File: config.mk
export PLATFORM = asap7
export DESIGN_NAME = lc3b_mem_port_flat
export DESIGN_NICKNAME = d
export VERILOG_FILES = /design/src/rtl/lc3b_mem_port_if.sv /design/src/rtl/lc3b_mem_port.sv /design/src/flat_wrapper.sv
export SDC_FILE = /design/constraint.sdc
export NUM_CORES = 1
export LEC_CHECK = 0
export BUFFER_PORTS_ARGS = -buffer_cell BUFx4_ASAP7_75t_R
export CORE_MARGIN = 1
export CORE_UTILIZATION = 56
export CORNER = WC
export DETAILED_ROUTE_END_ITERATION = 16
export PLACE_DENSITY = 0.83
export SKIP_CTS_REPAIR_TIMING = 1
export SLEW_MARGIN = 30
export SYNTH_ARGS = -nofsm -noshare
export SYNTH_HDL_FRONTEND = slang
export SYNTH_SLANG_ARGS = --single-unit
File: constraint.sdc
# times in ps, capacitances in fF
create_clock -name clk -period 490 [get_ports clk]
set_input_delay 98 -clock clk [delete_from_list [all_inputs] [get_ports clk]]
set_output_delay 98 -clock clk [all_outputs]
set_load 2 [all_outputs]
File: src/rtl/lc3b_mem_port_if.sv
`timescale 1ns/1ps
`default_nettype none
// ============================================================================
// Module      : lc3b_mem_port_if
// Description : Bus bundle between the LC-3b MAR/MDR control and the memory
//               port (mem_*), and between the memory port and the word-only
//               physical memory (pmem_*).
//               master = datapath/memory environment view,
//               slave  = memory port view.
// Revision    : 1.0 - initial release
// ============================================================================
interface lc3b_mem_port_if;
    logic        mem_read;
    logic        mem_write;
    logic [1:0]  mem_byte_enable;
    logic [15:0] mem_address;
    logic [15:0] mem_wdata;
    logic        mem_resp;
    logic [15:0] mem_rdata;
    logic        mem_err;
    logic        pmem_read;
    logic        pmem_write;
    logic [15:0] pmem_address;
    logic [15:0] pmem_wdata;
    logic [15:0] pmem_rdata;
    logic        pmem_resp;

    modport slave (
        input  mem_read, mem_write, mem_byte_enable, mem_address, mem_wdata,
        input  pmem_rdata, pmem_resp,
        output mem_resp, mem_rdata, mem_err,
        output pmem_read, pmem_write, pmem_address, pmem_wdata
    );

    modport master (
        output mem_read, mem_write, mem_byte_enable, mem_address, mem_wdata,
        output pmem_rdata, pmem_resp,
        input  mem_resp, mem_rdata, mem_err,
        input  pmem_read, pmem_write, pmem_address, pmem_wdata
    );
endinterface
`default_nettype wire

File: src/rtl/lc3b_mem_port.sv
`timescale 1ns/1ps
`default_nettype none
// ============================================================================
// Module      : lc3b_mem_port
// Description : Memory-side stage behind the LC-3b MAR/MDR. Turns word/byte
//               requests into word-only physical accesses; byte stores become
//               read-modify-write; a watchdog aborts stalled pmem accesses.
//               Optional one-entry read buffer when LC3B_MEM_READ_BUF_EN is
//               defined (hit returns in one cycle, writes update it).
// Revision    : 1.0 - initial release
// ============================================================================
module lc3b_mem_port #(
    parameter int unsigned TIMEOUT = 255
) (
    input  wire logic       clk,
    input  wire logic       rst,
    lc3b_mem_port_if.slave  bus
);

    typedef enum logic [2:0] {
        IDLE   = 3'd0,
        RD     = 3'd1,
        RMW_RD = 3'd2,
        WR     = 3'd3,
        DONE   = 3'd4
    } state_t;

    localparam logic [7:0] TIMEOUT_LIM = 8'(TIMEOUT);
    localparam bit         WD_EN       = (TIMEOUT != 0);

    state_t      state;
    logic [7:0]  wd_cnt;
    logic [15:0] wdata_q;
    logic [1:0]  be_q;
    logic        mem_resp_q;
    logic        mem_err_q;
    logic [15:0] mem_rdata_q;
    logic        pmem_read_q;
    logic        pmem_write_q;
    logic [15:0] pmem_address_q;
    logic [15:0] pmem_wdata_q;

`ifdef LC3B_MEM_READ_BUF_EN
    logic        buf_valid;
    logic [14:0] buf_tag;
    logic [15:0] buf_data;
`endif

    logic [7:0]  wd_next;
    logic        timeout_hit;
    logic [15:0] merged;

    // Watchdog fires on the cycle the count would reach the limit
    always_comb begin
        wd_next     = wd_cnt + 8'd1;
        timeout_hit = WD_EN && (wd_next == TIMEOUT_LIM);
        merged      = { be_q[1] ? wdata_q[15:8] : bus.pmem_rdata[15:8],
                        be_q[0] ? wdata_q[7:0]  : bus.pmem_rdata[7:0] };
    end

    assign bus.mem_resp     = mem_resp_q;
    assign bus.mem_err      = mem_err_q;
    assign bus.mem_rdata    = mem_rdata_q;
    assign bus.pmem_read    = pmem_read_q;
    assign bus.pmem_write   = pmem_write_q;
    assign bus.pmem_address = pmem_address_q;
    assign bus.pmem_wdata   = pmem_wdata_q;

    // Request FSM with registered outputs, watchdog and optional read buffer
    always_ff @(posedge clk or posedge rst) begin
        if (rst) begin
            state          <= IDLE;
            wd_cnt         <= 8'd0;
            wdata_q        <= 16'h0000;
            be_q           <= 2'b00;
            mem_resp_q     <= 1'b0;
            mem_err_q      <= 1'b0;
            mem_rdata_q    <= 16'h0000;
            pmem_read_q    <= 1'b0;
            pmem_write_q   <= 1'b0;
            pmem_address_q <= 16'h0000;
            pmem_wdata_q   <= 16'h0000;
`ifdef LC3B_MEM_READ_BUF_EN
            buf_valid      <= 1'b0;
            buf_tag        <= 15'h0000;
            buf_data       <= 16'h0000;
`endif
        end else begin
            case (state)
                IDLE: begin
                    if (bus.mem_read || bus.mem_write) begin
                        // pmem_address doubles as the captured word address
                        pmem_address_q <= {bus.mem_address[15:1], 1'b0};
                        wdata_q        <= bus.mem_wdata;
                        be_q           <= bus.mem_byte_enable;
                        wd_cnt         <= 8'd0;
                    end
                    if (bus.mem_read) begin
`ifdef LC3B_MEM_READ_BUF_EN
                        if (buf_valid && (buf_tag == bus.mem_address[15:1])) begin
                            mem_rdata_q <= buf_data;
                            mem_resp_q  <= 1'b1;
                            state       <= DONE;
                        end else begin
                            pmem_read_q <= 1'b1;
                            state       <= RD;
                        end
`else
                        pmem_read_q <= 1'b1;
                        state       <= RD;
`endif
                    end else if (bus.mem_write) begin
                        case (bus.mem_byte_enable)
                            2'b11: begin
                                pmem_wdata_q <= bus.mem_wdata;
                                pmem_write_q <= 1'b1;
                                state        <= WR;
                            end
                            2'b00: begin
                                mem_resp_q <= 1'b1;
                                state      <= DONE;
                            end
                            default: begin
                                pmem_read_q <= 1'b1;
                                state       <= RMW_RD;
                            end
                        endcase
                    end
                end

                RD: begin
                    if (bus.pmem_resp) begin
                        pmem_read_q <= 1'b0;
                        mem_rdata_q <= bus.pmem_rdata;
                        mem_resp_q  <= 1'b1;
                        state       <= DONE;
`ifdef LC3B_MEM_READ_BUF_EN
                        buf_valid   <= 1'b1;
                        buf_tag     <= pmem_address_q[15:1];
                        buf_data    <= bus.pmem_rdata;
`endif
                    end else if (timeout_hit) begin
                        pmem_read_q <= 1'b0;
                        mem_rdata_q <= 16'h0000;
                        mem_err_q   <= 1'b1;
                        mem_resp_q  <= 1'b1;
                        state       <= DONE;
`ifdef LC3B_MEM_READ_BUF_EN
                        buf_valid   <= 1'b0;
`endif
                    end else begin
                        wd_cnt <= wd_next;
                    end
                end

                RMW_RD: begin
                    if (bus.pmem_resp) begin
                        pmem_read_q  <= 1'b0;
                        pmem_wdata_q <= merged;
                        pmem_write_q <= 1'b1;
                        wd_cnt       <= 8'd0;
                        state        <= WR;
                    end else if (timeout_hit) begin
                        // Abort skips the write half entirely
                        pmem_read_q <= 1'b0;
                        mem_rdata_q <= 16'h0000;
                        mem_err_q   <= 1'b1;
                        mem_resp_q  <= 1'b1;
                        state       <= DONE;
`ifdef LC3B_MEM_READ_BUF_EN
                        buf_valid   <= 1'b0;
`endif
                    end else begin
                        wd_cnt <= wd_next;
                    end
                end

                WR: begin
                    if (bus.pmem_resp) begin
                        pmem_write_q <= 1'b0;
                        mem_resp_q   <= 1'b1;
                        state        <= DONE;
`ifdef LC3B_MEM_READ_BUF_EN
                        if (buf_valid && (buf_tag == pmem_address_q[15:1]))
                            buf_data <= pmem_wdata_q;
`endif
                    end else if (timeout_hit) begin
                        pmem_write_q <= 1'b0;
                        mem_rdata_q  <= 16'h0000;
                        mem_err_q    <= 1'b1;
                        mem_resp_q   <= 1'b1;
                        state        <= DONE;
`ifdef LC3B_MEM_READ_BUF_EN
                        buf_valid    <= 1'b0;
`endif
                    end else begin
                        wd_cnt <= wd_next;
                    end
                end

                DONE: begin
                    mem_resp_q <= 1'b0;
                    mem_err_q  <= 1'b0;
                    state      <= IDLE;
                end

                default: begin
                    state <= IDLE;
                end
            endcase
        end
    end

endmodule
`default_nettype wire

File: src/flat_wrapper.sv
// flat-port wrapper written by rule: the top's interface ports become plain ports
module lc3b_mem_port_flat 
#(
    parameter int unsigned TIMEOUT = 255
)
  (clk, rst, bus_mem_read, bus_mem_write, bus_mem_byte_enable, bus_mem_address, bus_mem_wdata, bus_pmem_rdata, bus_pmem_resp, bus_mem_resp, bus_mem_rdata, bus_mem_err, bus_pmem_read, bus_pmem_write, bus_pmem_address, bus_pmem_wdata);
  lc3b_mem_port_if bus_i ();
  input  wire logic clk;
  input  wire logic rst;
  input wire logic [$bits(bus_i.mem_read)-1:0] bus_mem_read;
  input wire logic [$bits(bus_i.mem_write)-1:0] bus_mem_write;
  input wire logic [$bits(bus_i.mem_byte_enable)-1:0] bus_mem_byte_enable;
  input wire logic [$bits(bus_i.mem_address)-1:0] bus_mem_address;
  input wire logic [$bits(bus_i.mem_wdata)-1:0] bus_mem_wdata;
  input wire logic [$bits(bus_i.pmem_rdata)-1:0] bus_pmem_rdata;
  input wire logic [$bits(bus_i.pmem_resp)-1:0] bus_pmem_resp;
  output wire logic [$bits(bus_i.mem_resp)-1:0] bus_mem_resp;
  output wire logic [$bits(bus_i.mem_rdata)-1:0] bus_mem_rdata;
  output wire logic [$bits(bus_i.mem_err)-1:0] bus_mem_err;
  output wire logic [$bits(bus_i.pmem_read)-1:0] bus_pmem_read;
  output wire logic [$bits(bus_i.pmem_write)-1:0] bus_pmem_write;
  output wire logic [$bits(bus_i.pmem_address)-1:0] bus_pmem_address;
  output wire logic [$bits(bus_i.pmem_wdata)-1:0] bus_pmem_wdata;
  assign bus_i.mem_read = bus_mem_read;
  assign bus_i.mem_write = bus_mem_write;
  assign bus_i.mem_byte_enable = bus_mem_byte_enable;
  assign bus_i.mem_address = bus_mem_address;
  assign bus_i.mem_wdata = bus_mem_wdata;
  assign bus_i.pmem_rdata = bus_pmem_rdata;
  assign bus_i.pmem_resp = bus_pmem_resp;
  assign bus_mem_resp = bus_i.mem_resp;
  assign bus_mem_rdata = bus_i.mem_rdata;
  assign bus_mem_err = bus_i.mem_err;
  assign bus_pmem_read = bus_i.pmem_read;
  assign bus_pmem_write = bus_i.pmem_write;
  assign bus_pmem_address = bus_i.pmem_address;
  assign bus_pmem_wdata = bus_i.pmem_wdata;
  lc3b_mem_port #(.TIMEOUT(TIMEOUT)) u_core (.clk(clk), .rst(rst), .bus(bus_i));
endmodule
==> results of run 1 <==
-- state kept, by name (all words and copies together) (netlist names) --
register                 cells
u_core.be_q                  2
u_core.bus.mem_err           1
u_core.bus.mem_rdata        16
u_core.bus.mem_resp          1
u_core.bus.pmem_address     15
u_core.bus.pmem_read         1
u_core.bus.pmem_wdata       16
u_core.bus.pmem_write        1
u_core.state                 3
u_core.wd_cnt                8
u_core.wdata_q              16
-- cell usage after synthesis --
cell | count | area [um^2]
AOI21x1 | 16 | 1.87
BUFx2 | 22 | 1.60
AO32x1 | 3 | 0.350
AOI221x1 | 2 | 0.408
OA31x2 | 1 | 0.219
OA21x2 | 59 | 6.02
AND4x1 | 3 | 0.306
NOR3x1 | 2 | 0.321
OR3x1 | 7 | 0.612
NOR2x1 | 19 | 1.66
XNOR2x2 | 1 | 0.160
OR2x2 | 5 | 0.437
AO22x2 | 10 | 1.46
OR4x1 | 18 | 1.84
TIEHIx1 | 1 | 0.0437
TIELOx1 | 1 | 0.0437
AND2x2 | 22 | 1.92
AO211x2 | 1 | 0.233
AO221x1 | 2 | 0.292
INVx1 | 61 | 2.67
OAI21x1 | 20 | 2.33
BUFx3 | 6 | 0.525
AND5x1 | 1 | 0.117
AOI211x1 | 2 | 0.350
AO22x1 | 6 | 0.787
NAND2x1 | 39 | 3.41
DFFASRHQNx1 | 80 | 30.3
AND3x1 | 2 | 0.175
NOR2x2 | 1 | 0.146
AO21x1 | 13 | 1.14
OA211x2 | 3 | 0.350
OR5x1 | 2 | 0.233
BUFx6f | 1 | 0.146
-- cell families after synthesis --
kind of cell,count (synthesis),synth area share
AO/OA/AOI/OAI,138,0.253
AND/OR/NAND/NOR,121,0.179
buffers and inverters,90,0.0791
flip-flops,80,0.485
other,2,0.00140
XOR/XNOR,1,0.00257
-- worst max-delay path, cell delays in order, from the launching register on --
cell and delay (ps):
DFFASRHQNx1 118, OR3x1 53, OR5x1 108, AO221x1 108, AO22x2 64
-- through the flow --
stage | std cells | setup WS (ps) | hold WS, ps | area [um^2] | power [mW]
final | 695 | 30.1 | 28.9 | 79.7 | 0.899
after CTS | 693 | 31.9 | 28.3 | 79.5 | 0.897
after floorplan | 511 | 22.7 | 90.8 | 66.0 | 0.682
after global routing | 695 | 17.0 | 19.3 | 79.7 | 0.932
after global placement | 676 | 48.0 | 96.1 | 77.7 | 0.796
after detailed placement | 678 | 41.9 | 96.4 | 78.0 | 0.808
-- cells in the final DEF, fill, tap and decap left out, drive strengths merged, types with 18 or more instances in the layout --
cell type | Yosys | final
AND2 | 22 | 22
DFFASRHQN | 80 | 80
NOR2 | 20 | 20
NAND2 | 39 | 39
OA21 | 59 | 59
OAI21 | 20 | 20
OR4 | 18 | 18
TIEHI | 1 | 80
INV | 61 | 62
BUF | 29 | 136
-- cell type report --
type / instances / area, um^2
sequential: 80 / 30.3
fill: 558 / 28.3
multi-input combinational: 260 / 27.1
timing repair buffer: 122 / 12.2
tie: 81 / 3.54
inverter: 61 / 2.70
tap: 76 / 2.22
clock buffer: 14 / 1.52
clock inverter: 1 / 0.0729
-- worst max path at each step --
stage | slack, ps | endpoint | cells past startpoint
after floorplan | 23 | u_core.be_q[0]$_DFFE_PP0P_ | 1
after global placement | 48 | u_core.bus.mem_rdata[7]$_DFFE_PP0P_ | 4
after detailed placement | 42 | u_core.bus.mem_rdata[2]$_DFFE_PP0P_ | 4
after CTS | 32 | u_core.bus.mem_rdata[2]$_DFFE_PP0P_ | 4
after global routing | 17 | u_core.bus.mem_rdata[10]$_DFFE_PP0P_ | 4
final | 30 | u_core.bus.mem_rdata[3]$_DFFE_PP0P_ | 4
-- power breakdown --
group,switching (mW),internal [mW]
clock,0.0504,0.0421
combinational,0.250,0.254
sequential,0.0499,0.252
total,0.350,0.549
-- metal layers --
| layer | global-route usage | up-vias | share of wire |
|---|---|---|---|
| M1 | - | 1728 | - |
| M2 | 0.238 | 2540 | 0.35 |
| M3 | 0.195 | 355 | 0.49 |
| M4 | 0.0224 | 82 | 0.10 |
| M5 | 0.0481 | 0 | 0.057 |
| M6 | 0 | 0 | 0 |
| M7 | 0 | - | 0 |
==> flow_summary_export.csv, run 1 <==
group,metric,value,unit
run_status,outcome,"complete, no violations",
cells_and_area,drive_above_1_share,0.389,
global_route,grt_max_degree,47,
global_route,gr-total-overflow,0,
cts,cts_inserted_buffers,9,
cells_and_area,num-nets-final,670,
floorplan,core_area,108,um^2
sta,grt_setup_unrepaired,"false",
route,drt-pass1-iter-count,4,
sta,setup_viol,0,
sta,fin_crit_sh,0.939,
cts,cts_num_sinks,80,
worst_setup_path,critPathCaptureType,"register",
logic_synthesis,synth_cell_type_count,33,
logic_synthesis,ys_warn_count,1,
sta,max-slew-margin-rel,0.430,
worst_setup_path,crit_fanout,16,
worst_setup_path,crit_path_start,"u_core.wd_cnt[4]$_DFFE_PP0P_",
route,wl_per_cell,1.88,um
global_route,grtUsageTotal,0.102,
route,route.m4.wl,135,um
route,drt_iter0_drc,107,
cts,cts_tree,"done",
cells_and_area,area_growth,27.5,%
placed_design,dp_hpwl,986,um
floorplan,dieArea,158,um^2
cells_and_area,diodes,0,
hold_path,hold_depth,2,
floorplan,ios,107,
worst_setup_path,rr_endpoint,"u_core.bus.mem_rdata[3]$_DFFE_PP0P_",
placed_design,routabilityCongestion,0.558,
logic_synthesis,avgSynthCellArea,0.145,um^2
floorplan,initial_core_util,0.579,
route,postRouteAntennaNets,0,
hold_path,hold-path-endpoint,"u_core.bus.mem_rdata[7]$_DFFE_PP0P_",
route,drc,0,
sta,fmax,2170,MHz
route,wl_m3,640,um
worst_setup_path,r2r_start,"u_core.wd_cnt[4]$_DFFE_PP0P_",
worst_setup_path,arrival,555,ps
cts,clockBufferDepth,2,
cts,insertion_delay,100,ps
logic_synthesis,synth-seq-area-share,0.485,
hold_path,hold_start,"bus_pmem_rdata[7]",
sta,hold_viol,0,
cts,h-tree-depth,3,
route,avgViaCountPerCell,6.77,
floorplan,fp.dieH,12.6,um
floorplan,die_x,12.6,um
job,drv_cap,0,
floorplan,num_rows,38,
worst_setup_path,rrSetupSlack,30,ps
hold_path,hold_class,"in2reg",
worst_setup_path,worst-r2r-cell-count,4,
placed_design,port_buffers,104,
sta,finalSetupTns,0,ps
route,routed_wl,1310,um
pwr,leakagePower,758,nW
sta,slew_viol_final,0,
logic_synthesis,synth_area,62.5,um^2
route,vias,4705,
cts,clk_pin_slew,61,ps
worst_setup_path,critPathRequiredTime,585,ps
pwr,p_per_area,11300,nW/um^2
global_route,grt_pass1_vias,4453,
logic_synthesis,postSynthCellCount,432,
worst_setup_path,start_kind,"register",
sta,fin_skew,9.50,ps
cts,cts-root-buf,"BUFx2",
sta,tightest_slew,182,ps
cells_and_area,fin_util,0.738,
sta,finalCriticalPeriod,460,ps
global_route,grt_pass1_wl,2130,um
worst_setup_path,worstSetupPathType,"reg2reg",
route,drt-m2-wl,459,um
logic_synthesis,synth-seq-cells,80,
pwr,vdd_ir_drop_max,0.00481,V
(Power assumes the default switching activity.)
==> run 2, diff against run 1 <==
--- a/config.mk
+++ b/config.mk
@@ -5,12 +5,13 @@
 export SDC_FILE = /design/constraint.sdc
 export NUM_CORES = 1
 export LEC_CHECK = 0
+export ABC_AREA = 1
 export BUFFER_PORTS_ARGS = -buffer_cell BUFx4_ASAP7_75t_R
 export CORE_MARGIN = 1
 export CORE_UTILIZATION = 56
 export CORNER = WC
 export DETAILED_ROUTE_END_ITERATION = 16
-export PLACE_DENSITY = 0.83
+export PLACE_DENSITY_LB_ADDON = 0.05
 export SKIP_CTS_REPAIR_TIMING = 1
 export SLEW_MARGIN = 30
 export SYNTH_ARGS = -nofsm -noshare
==> run 2 against run 1 <==
Compared with the run above:
- synthesized cell count grew 12%
- first-iteration DRC count shrank 31%
- via count shrank 3.2%
- flip-flop and latch count is the same
- clock skew shrank 3.7 ps
- non-clock buffer count shrank 6
- utilization shrank 1.5 points
- critical path depth grew 1
- sequential share of layout area shrank 0.99 points
- die area grew 3.8%
- sequential power shrank 4%
- highest routed layer unchanged
==> flow_summary_export.csv, run 2 <==
group,metric,value,unit
run_status,outcome,"complete, no violations",
logic_synthesis,async_flop_share,1.00,
cts,insertion_delay,91,ps
sta,grt_setup_unrepaired,"false",
floorplan,core_area,113,um^2
sta,max-slew-margin-rel,0.515,
route,avgViaCountPerCell,6.13,
cells_and_area,stdcell_count,743,
worst_setup_path,crit_chain,"AND3x2 -> AND3x1 -> OR3x2 -> NOR2x1 -> AO22x1",
sta,slew_viol_final,0,
cts,cts_inserted_buffers,9,
worst_setup_path,rr_endpoint,"u_core.wd_cnt[5]$_DFFE_PP0P_",
cts,clockBufferDepth,2,
route,routed_wl,1210,um
global_route,grt_pass1_wl,2010,um
logic_synthesis,postSynthCellCount,482,
worst_setup_path,rrSetupSlack,41,ps
route,vias,4554,
cells_and_area,diodes,0,
cts,clk_pin_slew,35,ps
logic_synthesis,synthTopCellsByCount,"INVx1 (88), NOR2x1 (84), DFFASRHQNx1 (80), AO21x1 (61), NAND2x1 (32)",
sta,setup_viol,0,
global_route,gr-total-overflow,0,
logic_synthesis,netlist.area_leader.share,0.464,
logic_synthesis,ys_warn_count,1,
pwr,power,877,uW
floorplan,dieArea,164,um^2
cells_and_area,multi_input_area,28.0,um^2
worst_setup_path,worst-r2r-cell-count,5,
pwr,leakagePower,783,nW
route,drt_iter0_drc,74,
worst_setup_path,worstSetupPathType,"reg2reg",
placed_design,placed_cells,728,
worst_setup_path,slowest_stage,"DFFASRHQNx1",
floorplan,num_rows,39,
floorplan,fp.dieH,12.8,um
route,wl_per_cell,1.63,um
logic_synthesis,synthMostInstantiatedCell,"INVx1",
sta,tightest_slew,155,ps
worst_setup_path,cpPeakStageDelay,119,ps
global_route,grt_pass1_vias,4466,
cts,cts_num_sinks,80,
placed_design,port_buffers,104,
route,drt-pass1-iter-count,3,
logic_synthesis,synthTopCellsByArea,"DFFASRHQNx1 (46%), NOR2x1 (11%), AO21x1 (8.2%)",
worst_setup_path,r2r_start,"u_core.state[2]$_DFFE_PP0P_",
hold_path,hold-path-endpoint,"u_core.bus.mem_rdata[8]$_DFFE_PP0P_",
placed_design,dp_hpwl,923,um
floorplan,ios,107,
worst_setup_path,arrival,534,ps
sta,fin_crit_sh,0.916,
global_route,grt_max_degree,54,
worst_setup_path,critPathCaptureType,"register",
logic_synthesis,synth-seq-area-share,0.464,
logic_synthesis,synth_flop_cell,"DFFASRHQNx1",
hold_path,hold_start,"bus_pmem_rdata[8]",
pwr,vdd_ir_drop_max,0.00588,V
pwr,p_per_area,10700,nW/um^2
job,drv_cap,0,
global_route,grtUsageTotal,0.0939,
floorplan,initial_core_util,0.577,
cells_and_area,area_growth,25.3,%
sta,fmax,2230,MHz
sta,finalSetupTns,0,ps
sta,hold_viol,0,
worst_setup_path,start_kind,"register",
cts,h-tree-depth,3,
floorplan,die_x,12.8,um
route,drc,0,
cts,cts_tree,"done",
cells_and_area,drive_above_1_share,0.278,
placed_design,routabilityCongestion,0.542,
sta,finalCriticalPeriod,449,ps
route,postRouteAntennaNets,0,
hold_path,hold_depth,3,
cells_and_area,layout_commonest_cell,"BUFx4",
worst_setup_path,crit_fanout,13,
cells_and_area,fillers,606,
cells_and_area,num-nets-final,716,
logic_synthesis,synth_area_leader_cell,"DFFASRHQNx1",
logic_synthesis,avgSynthCellArea,0.136,um^2
cells_and_area,layout_common_cells,"BUFx4 (113), INVx1 (87), NOR2x1 (84)",
sta,fin_skew,5.79,ps
logic_synthesis,synth_cell_type_count,32,
logic_synthesis,synth_area,65.3,um^2
cts,cts-root-buf,"BUFx4",
worst_setup_path,critPathRequiredTime,575,ps
cells_and_area,register_area,30.3,um^2
logic_synthesis,synth-seq-cells,80,
hold_path,hold_class,"in2reg",
run 2: cell types whose count changed after synthesis, sizes merged, moves of 6 or more:
cell / delta
AOI21: -8
INV: +29
OAI21: -12
NAND2: -6
AND2: -15
OAI22: +16
AND3: +6
OA21: -39
AO21: +63
OR4: -18
AO22: -11
NOR2: +64
run 2: final cells by class:
type,count,area share
Clock buffer,14,0.0214
Tie cell,81,0.0433
Tap cell,78,0.0278
Clock inverter,1,0.00107
Timing Repair Buffer,116,0.145
Sequential cell,80,0.371
Multi-Input combinational cell,283,0.342
Inverter,90,0.0488
run 2: through the flow:
stage                     hold WS (ps)  setup slack (ps)  cell area (um^2)  utilization
after floorplan                   79.3              22.7              68.8            -
after global placement            82.8              55.9              79.6        0.703
after detailed placement          82.6              45.8              80.0        0.707
after CTS                         39.8              43.5              81.9        0.723
after global routing              35.5              25.7              81.9        0.723
final                             42.6              41.0              81.9        0.723
run 2: routing by layer:
layer  part of all wire  up-vias  track usage  wire length (um)
M3                 0.51      240        0.194               618
M1                    -     1784            -                 -
M7                    0        -            0                 0
M6                    0        0            0                 0
M5                0.065        0       0.0459                78
M4                0.086       79       0.0270               104
M2                 0.34     2451        0.194               408
run 2: cells by family after synthesis:
family,after synthesis,share of synthesized area
AO/OA/AOI/OAI,134,0.213
XOR/XNOR,4,0.00982
buffers and inverters,117,0.106
flip-flops,80,0.464
other,2,0.00134
AND/OR/NAND/NOR,145,0.206
run 2: critical path: cells and delay by family, from the launching register on:
kind	cells	cell delay (ps)
and+or+nand+nor	4	271
DFF	1	119
AOI/OAI and AO/OA	1	50
run 2: worst max-delay path by stage:
stage	start	to	slack (ps)	cells past startpoint
after detailed placement	u_core.state[2]$_DFFE_PP0P_	u_core.wd_cnt[5]$_DFFE_PP0P_	46	5
after CTS	u_core.state[2]$_DFFE_PP0P_	u_core.wd_cnt[5]$_DFFE_PP0P_	43	5
after global routing	u_core.state[1]$_DFFE_PP0P_	u_core.wd_cnt[0]$_DFFE_PP0P_	26	6
final	u_core.state[2]$_DFFE_PP0P_	u_core.wd_cnt[5]$_DFFE_PP0P_	41	5
after floorplan	rst	u_core.be_q[0]$_DFFE_PP0P_	23	1
after global placement	u_core.state[2]$_DFFE_PP0P_	u_core.wd_cnt[6]$_DFFE_PP0P_	56	5
run 2: report_power, final:
part | switching, mW | internal [mW]
clock network | 0.0490 | 0.0522
registers | 0.0453 | 0.245
logic | 0.242 | 0.243
total | 0.336 | 0.540
